==> config.mk <==
export PLATFORM = asap7
export DESIGN_NAME = led_pwm_periph
export DESIGN_NICKNAME = d
export VERILOG_FILES = /design/src/rtl/led_pwm_pkg.sv /design/src/rtl/pwm_channel.sv /design/src/rtl/led_pwm_periph.sv
export SDC_FILE = /design/constraint.sdc
export NUM_CORES = 1
export LEC_CHECK = 0
export BUFFER_PORTS_ARGS = -buffer_cell BUFx2_ASAP7_75t_R
export CAP_MARGIN = 20
export CORE_ASPECT_RATIO = 0.5
export CORE_MARGIN = 0.75
export CORE_UTILIZATION = 53
export CORNER = WC
export DETAILED_ROUTE_END_ITERATION = 12
export MAX_ROUTING_LAYER = M5
export PLACE_DENSITY = 0.81
export SLEW_MARGIN = 10
export SYNTH_ARGS = -nofsm -noshare
export SYNTH_HDL_FRONTEND = slang
export SYNTH_SLANG_ARGS = --single-unit
==> constraint.sdc <==
# times in ps, capacitances in fF
create_clock -name clk -period 510 [get_ports clk]
set_input_delay 25.5 -clock clk [delete_from_list [all_inputs] [get_ports clk]]
set_output_delay 25.5 -clock clk [all_outputs]
set_load 5 [all_outputs]
==> src/rtl/led_pwm_pkg.sv <==
// rtl/led_pwm_pkg.sv - register offsets, channel indices and widths for led_pwm_periph
package led_pwm_pkg;

  localparam int DUTY_W = 8;
  localparam int NUM_CH = 4;

  // Word offsets, i.e. addr[7:2]
  localparam logic [5:0] OFF_CTRL     = 6'h00;
  localparam logic [5:0] OFF_DUTY_LED = 6'h01;
  localparam logic [5:0] OFF_DUTY_R   = 6'h02;
  localparam logic [5:0] OFF_DUTY_G   = 6'h03;
  localparam logic [5:0] OFF_DUTY_B   = 6'h04;
  localparam logic [5:0] OFF_STATUS   = 6'h05;
  localparam logic [5:0] OFF_FADE     = 6'h06;

  typedef enum logic [1:0] {
    CH_LED = 2'd0,
    CH_R   = 2'd1,
    CH_G   = 2'd2,
    CH_B   = 2'd3
  } ch_idx_e;

  // Duty registers are laid out contiguously in channel-index order
  function automatic logic [5:0] duty_off(input int ch);
    return OFF_DUTY_LED + 6'(ch);
  endfunction

endpackage

==> src/rtl/pwm_channel.sv <==
// rtl/pwm_channel.sv - one PWM channel: shadow/active duty, optional fade (LED_PWM_FADE_EN), registered output
module pwm_channel
  import led_pwm_pkg::*;
(
  input  logic              clk,
  input  logic              reset,
  input  logic [DUTY_W-1:0] cnt,
  input  logic              wrap,
  input  logic              en,
  input  logic              wr_en,
  input  logic [DUTY_W-1:0] wr_data,
`ifdef LED_PWM_FADE_EN
  input  logic [7:0]        fade_rate,
`endif
  output logic [DUTY_W-1:0] shadow,
  output logic              out
);

  logic [DUTY_W-1:0] active;

  // Software writes only ever land in the shadow copy
  always_ff @(posedge clk or negedge reset) begin
    if (!reset)     shadow <= '0;
    else if (wr_en) shadow <= wr_data;
  end

`ifdef LED_PWM_FADE_EN
  logic [7:0] fade_cnt;

  // At each wrap, step active one count toward shadow every fade_rate+1 wraps
  always_ff @(posedge clk or negedge reset) begin
    if (!reset) begin
      active   <= '0;
      fade_cnt <= '0;
    end else if (wrap) begin
      if (active == shadow) begin
        fade_cnt <= '0;
      end else if (fade_cnt >= fade_rate) begin
        fade_cnt <= '0;
        active   <= (active > shadow) ? active - 1'b1 : active + 1'b1;
      end else begin
        fade_cnt <= fade_cnt + 1'b1;
      end
    end
  end
`else
  // Active duty only changes at a period boundary, so a period is never cut short
  always_ff @(posedge clk or negedge reset) begin
    if (!reset)    active <= '0;
    else if (wrap) active <= shadow;
  end
`endif

  // Registered compare keeps the output glitch-free
  always_ff @(posedge clk or negedge reset) begin
    if (!reset) out <= 1'b0;
    else        out <= en & (cnt < active);
  end

endmodule

==> src/rtl/led_pwm_periph.sv <==
// rtl/led_pwm_periph.sv - memory-mapped four-channel 8-bit PWM peripheral (optional fade: LED_PWM_FADE_EN)
module led_pwm_periph
  import led_pwm_pkg::*;
#(
  parameter logic [31:0] BASE_ADDR  = 32'hFFFF_0000,
  parameter int          PRESCALE_W = 16
) (
  input  logic        clk,
  input  logic        reset,
  input  logic [31:0] addr,
  input  logic [31:0] wdata,
  input  logic        mem_write,
  output logic [31:0] rdata,
  output logic        led,
  output logic        red,
  output logic        green,
  output logic        blue
);

  logic                  sel, wr_en, ctrl_wr, status_wr;
  logic                  tick, wrap, wrap_flag;
  logic [5:0]            off;
  logic [NUM_CH-1:0]     ch_en, ch_out, duty_wr;
  logic [PRESCALE_W-1:0] prescale, presc_cnt;
  logic [DUTY_W-1:0]     pwm_cnt;
  logic [DUTY_W-1:0]     shadow [NUM_CH];
  logic [15:0]           prescale_rd;
  logic [31:0]           rdata_next;
  logic                  unused_bits;

  assign sel         = (addr[31:8] == BASE_ADDR[31:8]);
  assign off         = addr[7:2];
  assign wr_en       = sel & mem_write;
  assign ctrl_wr     = wr_en && (off == OFF_CTRL);
  assign status_wr   = wr_en && (off == OFF_STATUS);
  assign tick        = (presc_cnt == prescale);
  assign wrap        = tick && (pwm_cnt == '1);
  assign prescale_rd = 16'(prescale);
  assign unused_bits = ^{addr[1:0], wdata[15:8]};

  // Channel enables and prescale divisor
  always_ff @(posedge clk or negedge reset) begin
    if (!reset) begin
      ch_en    <= '0;
      prescale <= '0;
    end else if (ctrl_wr) begin
      ch_en    <= wdata[NUM_CH-1:0];
      prescale <= wdata[16 +: PRESCALE_W];
    end
  end

`ifdef LED_PWM_FADE_EN
  logic [7:0] fade_rate;

  // Wraps per fade step, shared by all channels
  always_ff @(posedge clk or negedge reset) begin
    if (!reset)                            fade_rate <= '0;
    else if (wr_en && (off == OFF_FADE))   fade_rate <= wdata[7:0];
  end
`endif

  // Prescaler restarts on any CTRL write so a new divisor starts cleanly
  always_ff @(posedge clk or negedge reset) begin
    if (!reset)       presc_cnt <= '0;
    else if (ctrl_wr) presc_cnt <= '0;
    else if (tick)    presc_cnt <= '0;
    else              presc_cnt <= presc_cnt + 1'b1;
  end

  // Free-running PWM period counter; not disturbed by CTRL writes
  always_ff @(posedge clk or negedge reset) begin
    if (!reset)    pwm_cnt <= '0;
    else if (tick) pwm_cnt <= pwm_cnt + 1'b1;
  end

  // Sticky wrap flag; a wrap in the same cycle as the clearing write keeps it set
  always_ff @(posedge clk or negedge reset) begin
    if (!reset)         wrap_flag <= 1'b0;
    else if (wrap)      wrap_flag <= 1'b1;
    else if (status_wr) wrap_flag <= 1'b0;
  end

  // Read mux; unmapped offsets and unselected addresses return 0
  always_comb begin
    rdata_next = '0;
    if (sel) begin
      case (off)
        OFF_CTRL:     rdata_next = {prescale_rd, 12'b0, ch_en};
        OFF_DUTY_LED: rdata_next = {24'b0, shadow[CH_LED]};
        OFF_DUTY_R:   rdata_next = {24'b0, shadow[CH_R]};
        OFF_DUTY_G:   rdata_next = {24'b0, shadow[CH_G]};
        OFF_DUTY_B:   rdata_next = {24'b0, shadow[CH_B]};
        OFF_STATUS:   rdata_next = {23'b0, wrap_flag, pwm_cnt};
`ifdef LED_PWM_FADE_EN
        OFF_FADE:     rdata_next = {24'b0, fade_rate};
`endif
        default:      rdata_next = '0;
      endcase
    end
  end

  // Read data is registered one cycle after the address
  always_ff @(posedge clk or negedge reset) begin
    if (!reset) rdata <= '0;
    else        rdata <= rdata_next;
  end

  for (genvar i = 0; i < NUM_CH; i++) begin : g_ch
    assign duty_wr[i] = wr_en && (off == duty_off(i));

    pwm_channel u_ch (
      .clk       (clk),
      .reset     (reset),
      .cnt       (pwm_cnt),
      .wrap      (wrap),
      .en        (ch_en[i]),
      .wr_en     (duty_wr[i]),
      .wr_data   (wdata[DUTY_W-1:0]),
`ifdef LED_PWM_FADE_EN
      .fade_rate (fade_rate),
`endif
      .shadow    (shadow[i]),
      .out       (ch_out[i])
    );
  end

  assign led   = ch_out[CH_LED];
  assign red   = ch_out[CH_R];
  assign green = ch_out[CH_G];
  assign blue  = ch_out[CH_B];

endmodule

### Word-level counts from Yosys, hierarchy flattened

Cells that the tools add are included.

* bits in registers: 145
* input bits: 67
* logic and storage cells: 52

* add/sub/neg operators: 2
* order comparisons: 4
* equal/unequal tests: 8
* muxes and demuxes: 6
* bitwise logic cells: 5
* reduce and logical (&&, ||, !) cells: 9

Operator list (number)
* $pmux 32 s6: 1
* $lt 8x8->1: 4
* $mux 16: 2
* $mux 32: 1
* $eq 24x24->1 const B: 1
* $add 16x1->16 const B: 1
* $eq 16x16->1: 1
* $eq 6x2->1 const B: 2
* $eq 6x3->1 const B: 2
* $add 8x1->8 const B: 1
* $eq 8x8->1 const B: 1
* $logic_and 1x1->1: 7
* $eq 6x1->1 const B: 1
* $logic_not 6->1: 1
* $and 1x1->1: 5
* $mux 1: 2
* $reduce_bool 2->1: 1

### Longest topological paths before layout

Gate-level depths: netlist of run 1.

* word-level depth: 5
* gate-level depth with buffers: 8
* gate-level depth less buffers: 6

### Cells and area by module

Synthesis of run 1 repeated with hierarchy kept, for this count alone.

* cell total of the unflattened synthesis: 720
* area total of the unflattened synthesis: 104.699 µm²

By module, submodules not included
* led_pwm_periph: times used 1, cells each 352, area each 52.852 µm², seq. area each 26.536 µm²
* pwm_channel: times used 4, cells each 92, area each 12.962 µm², seq. area each 6.444 µm²

### Worst setup path before layout of run 1

Ideal clock, no wire load.

* kind: register -> register
* start: reg presc_cnt[0]
* end: reg presc_cnt[15]
* data arrival time: 546.1 ps
* setup slack: -69.4 ps
* stages on the path, launching flop included: 7
* cell sequence: DFFASRHQNx1 -> OR5x2 -> OR5x2 -> OR5x1 -> OR3x1 -> XOR2x2 -> AND2x4

* longest elaborated chain between the ends: 3
* elaborated cells on any way between the ends: 4
* those cells by class: add/sub: 1; eq/ne: 1; mux: 2

Ends and longest elaborated chain
* start: declaration: RTL line led_pwm_periph.sv:24 `logic [PRESCALE_W-1:0] prescale, presc_cnt;`
* start signal: assignment: RTL line led_pwm_periph.sv:67 `else presc_cnt <= presc_cnt + 1'b1;`
* $add 16x1->16 / $eq 16x16->1 (equally long branches): RTL line led_pwm_periph.sv:67, led_pwm_periph.sv:36
* $mux 16 (*): RTL line led_pwm_periph.sv:66 `else if (tick) presc_cnt <= '0;`
* $mux 16 (*): RTL line led_pwm_periph.sv:65 `else if (ctrl_wr) presc_cnt <= '0;`

Mark *: on every way between the ends. The rest lies on a longest branch, timed or not.
A chain may end at the register's enable or synchronous reset.

### Worst setup path in the final report of run 1

* start: reg presc_cnt[4]
* end: reg presc_cnt[12]

The elaborated chain is that of the path after synthesis.

==> impl_metrics.toml, run 1 <==
[clock_network]
clockBufferDepth = 2
path_clk_slew_ps = 22
clock_sinks = 138
root_buffer = "BUFx4"
htreeDepth = 4
cts_tree = "done"
cts_buffers = 17
clk_latency_ps = 124
cts_setup_buffers = 0

[place]
port_buffers = 85
placedCellCount = 903
gp_congestion = 0.716
placed_cell_area_um2 = 113
hpwl_um = 1370

[finish]
drive_above_1_share = 0.405
num-nets-final = 1005
area_delta_synth_final_pct = 27.0
final_cell_area_um2 = 125
seq_area_um2 = 52.3
fin_util = 0.687
stdcell_count = 1020
multi_input_area_um2 = 41.2
n_antenna_cell = 0
fillers = 859

[sta]
skew_ps = 8.35
slew_headroom = 0.326
setup_violations = 0
fin_setup_tns_ps = 0
drv_slew = 0
hold_viol = 0
fmax_mhz = 2010
worst_pin_slew_ps = 216
rsz0062_at_grt = "false"
period_needed_ps = 499
fin_crit_sh = 0.978

[detailed_routing]
drcViolationCount = 0
antenna_left = 0
finalWirelength_um = 1990
drtPass1Iterations = 4
drtIter0Drc = 222
wire_per_inst_um = 1.95
vias_per_cell = 7.02
num_vias = 7159

[grt]
grt_pass1_wl_um = 3220
grt_pass1_vias = 6647
grt_usage = 0.142
grt_max_degree = 77
overflow = 0

[setup_path]
cpMaxStageDelayCell = "DFFASRHQNx1"
worstReg2RegStart = "presc_cnt[4]$_DFF_PN0_"
crit_start = "presc_cnt[4]$_DFF_PN0_"
r2r_cells = 7
path_max_fanout = 4
arrival_ps = 587
cp_slowest_stage_delay_ps = 93
crit_required_ps = 599
crit_type = "reg -> reg"
worstSetupStartpointType = "flop"
crit_chain = "OR5x2 -> OR5x2 -> BUFx2 -> OR3x1 -> OR2x2 -> NAND2x1 -> AND3x2"
crit_path_end_kind = "flop"
reg2reg_to = "presc_cnt[12]$_DFF_PN0_"
timing.critical_path.to = "presc_cnt[12]$_DFF_PN0_"
reg2reg_setup_slack_ps = 11
cpMostUsedCell = "OR5x2"

[power_and_ir_drop]
power_density_nw_per_um2 = 3510
power.leakage_uw = 1.53
vdd_drop_max_uv = 1610
p_total_uw = 438

[die]
coreArea_um2 = 182
row_count = 35
die_x_um = 20.8
ios = 103
fp.dieH_um = 11.1
dieArea_um2 = 231
start_util = 0.541

[logic_synthesis]
synth_top_area_frac = 0.532
synth.most_common_cell = "DFFASRHQNx1"
syn_inst = 603
synthDistinctLibCells = 35
yosysSeqAreaShare = 0.532
synth-main-ff-cell = "DFFASRHQNx1"
avgSynthCellArea_um2 = 0.163
async_flop_share = 1.00
syn_area_um2 = 98.3
synthTopCellsByCount = "138 x DFFASRHQNx1, 56 x NAND2x1, 46 x AND3x1, 46 x OA21x2, 45 x INVx1"
yosysWarnings = 1
ys_ff_latch = 138
synth.area.top_cells = "DFFASRHQNx1 53%, NAND2x1 5.0%, XNOR2x2 4.9%, AOI21x1 4.9%, OA21x2 4.8%"
yosysTopAreaCell = "DFFASRHQNx1"

[flow_run]
cap_viol_max_count = 0

[outcome]
status = "finished clean"

[hold_path]
hold_path.class = "in -> async"
## through the flow
| stage | hold WS, ps | worst slack [ps] |
|---|---|---|
| final | 1.11 | 11.4 |
| after global routing | 0.743 | 1.12 |
| after detailed placement | 66.2 | 16.4 |
| after floorplan | -2.75 | -41.1 |
| after global placement | 65.8 | 21.6 |
| after CTS | 2.51 | 10.7 |
## final cells by class
class | instances | share of cell area
multi-input combinational | 381 | 0.330
sequential | 138 | 0.419
timing repair buffer | 210 | 0.128
inverter | 45 | 0.0158
tie | 145 | 0.0508
clock inverter | 9 | 0.00607
tap | 70 | 0.0163
clock buffer | 22 | 0.0342
## cells by family (layout without fill, tap and decap cells)
kind of cell	after synthesis	in the layout	share of synthesized area
buffers and inverters	82	286	0.0475
adder cells (fa/ha/maj)	6	6	0.00801
XOR/XNOR	33	33	0.0539
other	2	145	0.000890
flip-flops	138	138	0.532
AND/OR/NAND/NOR	196	196	0.182
AO/OA/AOI/OAI	146	146	0.175
## sequential cells by signal, indices dropped and copies added (netlist names)
signal and flops:
ch_en 4, g_ch.u_ch.active 32, prescale 16, g_ch.u_ch.shadow 32, presc_cnt 16, wrap_flag 1, g_ch.u_ch.out 4, rdata 25
pwm_cnt 8
## routing by layer
layer	part of all wire	wire (µm)	vias up	track usage
M6	0	0	0	-
M3	0.49	984	551	0.215
M5	0.042	83	0	0.0364
M7	0	0	-	-
M1	-	-	2584	-
M2	0.35	698	3926	0.254
M4	0.11	222	98	0.0310
## layout by cell type (no fill, tap or decap), types with 17 or more instances in the layout
cell type    Yosys  layout
AND3x1          46      45
AO21x1          19      19
AOI21x1         41      41
BUFx10           0      17
BUFx2           37     199
DFFASRHQNx1    138     138
INVx1           45      45
NAND2x1         56      56
NOR2x1          32      32
OA21x2          46      46
TIEHIx1          1     138
XNOR2x2         30      30
## where the power goes
| group | internal, µW | switching [µW] | total, µW |
|---|---|---|---|
| sequential | 167 | 0.000163 | 168 |
| clock | 141 | 99.2 | 241 |
| combinational | 11.0 | 17.7 | 29.8 |
## worst min-delay path by stage
stage	start	end	slack (ps)	depth (start not counted)
after detailed placement	wdata[18]	prescale[2]$_DFFE_PN0P_	66	2
after floorplan	reset	ch_en[0]$_DFFE_PN0P_	-3	0
after global placement	wdata[20]	prescale[4]$_DFFE_PN0P_	66	2
after global routing	reset	rdata[4]$_DFF_PN0_	0.7	5
final	reset	rdata[5]$_DFF_PN0_	1	5
after CTS	reset	rdata[4]$_DFF_PN0_	3	5
## worst max-delay path, delay by kind of cell (launching register included)
family                 cells  cell delay, ps
and+or+nand+nor            6             331
DFF                        1              93
buffers and inverters      1              41
## timing repair
action | 4_1_cts | 5_1_grt
hold buffers | 86 | 0
endpoints found under the hold margin | 134 | 0
setup endpoints to repair | 0 | 1
(Power assumes the default switching activity.)
==> run 2, diff against run 1 <==
- CORE_UTILIZATION: 53 -> 28
- PLACE_DENSITY: 0.81 -> 0.5
- REMOVE_ABC_BUFFERS: default -> 1
==> impl_metrics.toml, run 2 (synthesis gave the netlist of run 1 again) <==
[grt]
overflow = 0
grt_pass1_vias = 6477
grt_usage = 0.0851
grt_max_degree = 84
grt_pass1_wl_um = 3350

[setup_path]
path_max_fanout = 2
crit_path_end_kind = "flop"
arrival_ps = 588
crit_required_ps = 588
crit_type = "reg -> reg"
reg2reg_setup_slack_ps = -0.2
worstSetupStartpointType = "flop"

[sta]
drv_slew = 0
rsz0062_at_grt = "true"
skew_ps = 8.49
fin_crit_sh = 1.00
worst_pin_slew_ps = 213
layout_setup_ws_ps = -0.179
setup_violations = 1
fmax_mhz = 1960
hold_viol = 0
slew_headroom = 0.334
holdWs_ps = 3.08
period_needed_ps = 510

[detailed_routing]
antenna_left = 0
finalWirelength_um = 2150
wl_m2_um = 953
wl_m4_um = 104
vias_per_cell = 6.39
drtPass1Iterations = 4
wire_per_inst_um = 2.03
dr_wl_m3_um = 1010
drcViolationCount = 0
num_vias = 6770
drtIter0Drc = 168
top_layer_used = "M5"

[power_and_ir_drop]
power_density_nw_per_um2 = 4240
p_total_uw = 543
power.leakage_uw = 1.57
vdd_drop_max_uv = 2190

[finish]
num-nets-final = 993
layout_commonest_cell = "BUFx2"
top_regs = "g_ch.u_ch.active (32), g_ch.u_ch.shadow (32), rdata (25)"
fin_util = 0.373
mostFrequentLayoutCells = "188 x BUFx2, 138 x DFFASRHQNx1, 138 x TIEHIx1"
drive_above_1_share = 0.398
area_delta_synth_final_pct = 30.3
n_antenna_cell = 0

[die]
die_x_um = 28.0
row_count = 48
start_util = 0.287
dieArea_um2 = 413
ios = 103
coreArea_um2 = 343
fp.dieH_um = 14.7

[clock_network]
cts_buffers = 17
clockBufferDepth = 2
clock_sinks = 138
root_buffer = "BUFx8"
htreeDepth = 4
path_clk_slew_ps = 18
cts_tree = "done"
clk_latency_ps = 113

[place]
port_buffers = 85
gp_congestion = 0.591
hpwl_um = 1540
place_ws_ps = -9.68

[flow_run]
cap_viol_max_count = 0

[hold_path]
hold_path.class = "in -> reg"

[outcome]
status = "finished with violations"
violations = "setup timing"
run 2: cell types whose count changed in the layout (fill, tap and decap cells not counted), sizes merged:
| cell | previous run | this run |
|---|---|---|
| BUF | 232 | 227 |
| INV | 54 | 48 |
run 2: path summary, 6_finish.rpt:
kind                                                     from                                  to  cells past startpoint
min in group asynchronous                               reset  g_ch[2].u_ch.active[3]$_DFFE_PN0P_                      5
setup reg to reg                       presc_cnt[4]$_DFF_PN0_             presc_cnt[15]$_DFF_PN0_                      6
hold reg to reg            g_ch[0].u_ch.active[1]$_DFFE_PN0P_  g_ch[0].u_ch.active[1]$_DFFE_PN0P_                      1
hold / removal                                      wdata[27]            prescale[11]$_DFFE_PN0P_                      4
max in group asynchronous                               reset                 rdata[16]$_DFF_PN0_                      5
setup / recovery                       presc_cnt[4]$_DFF_PN0_             presc_cnt[15]$_DFF_PN0_                      6
run 2: final cells by class:
cell class              instances  area, µm²
clock buffers                  29       7.29
clock inverters                 3      0.233
fillers                      1717        215
inverters                      45       1.97
multi-input cells             381       41.3
flip-flops and latches        138       52.3
well taps                     121       3.53
tie cells                     145       6.34
repair buffers                198       15.1
run 2: through the flow:
stage                     TNS (ps)  instances  cell area [µm²]
after floorplan             -11417        709              102
after CTS                  -0.0729       1053              127
after detailed placement     -9.68        954              115
after global routing         -54.0       1060              128
final                       -0.179       1060              128
after global placement       -6.53        954              115
run 2: critical path, stage by stage (launching register included):
cell and delay [ps]:
DFFASRHQNx1 91, OR5x2 93, OR5x2 79, OR5x1 78, OR3x1 55, XOR2x2 54, AND2x4 26
run 2: metal layers:
metal / track usage / up-vias
M7: - / -
M6: - / 0
M5: 0.0258 / 0
M4: 0.0176 / 96
M3: 0.122 / 262
M2: 0.156 / 3851
M1: - / 2561
run 2: timing repair:
item / CTS / global route
gates cloned: 0 / 0
pin swaps: 5 / 1
endpoints found under the hold margin: 137 / 4
hold buffers: 67 / 4
setup buffers: 0 / 3
setup endpoints to repair: 2 / 10
run 2: report_power, final:
group	leakage, µW	switching (µW)	internal, µW
clock	0.158	110	235
sequential	0.319	0.000162	168
combinational	1.09	17.4	10.5
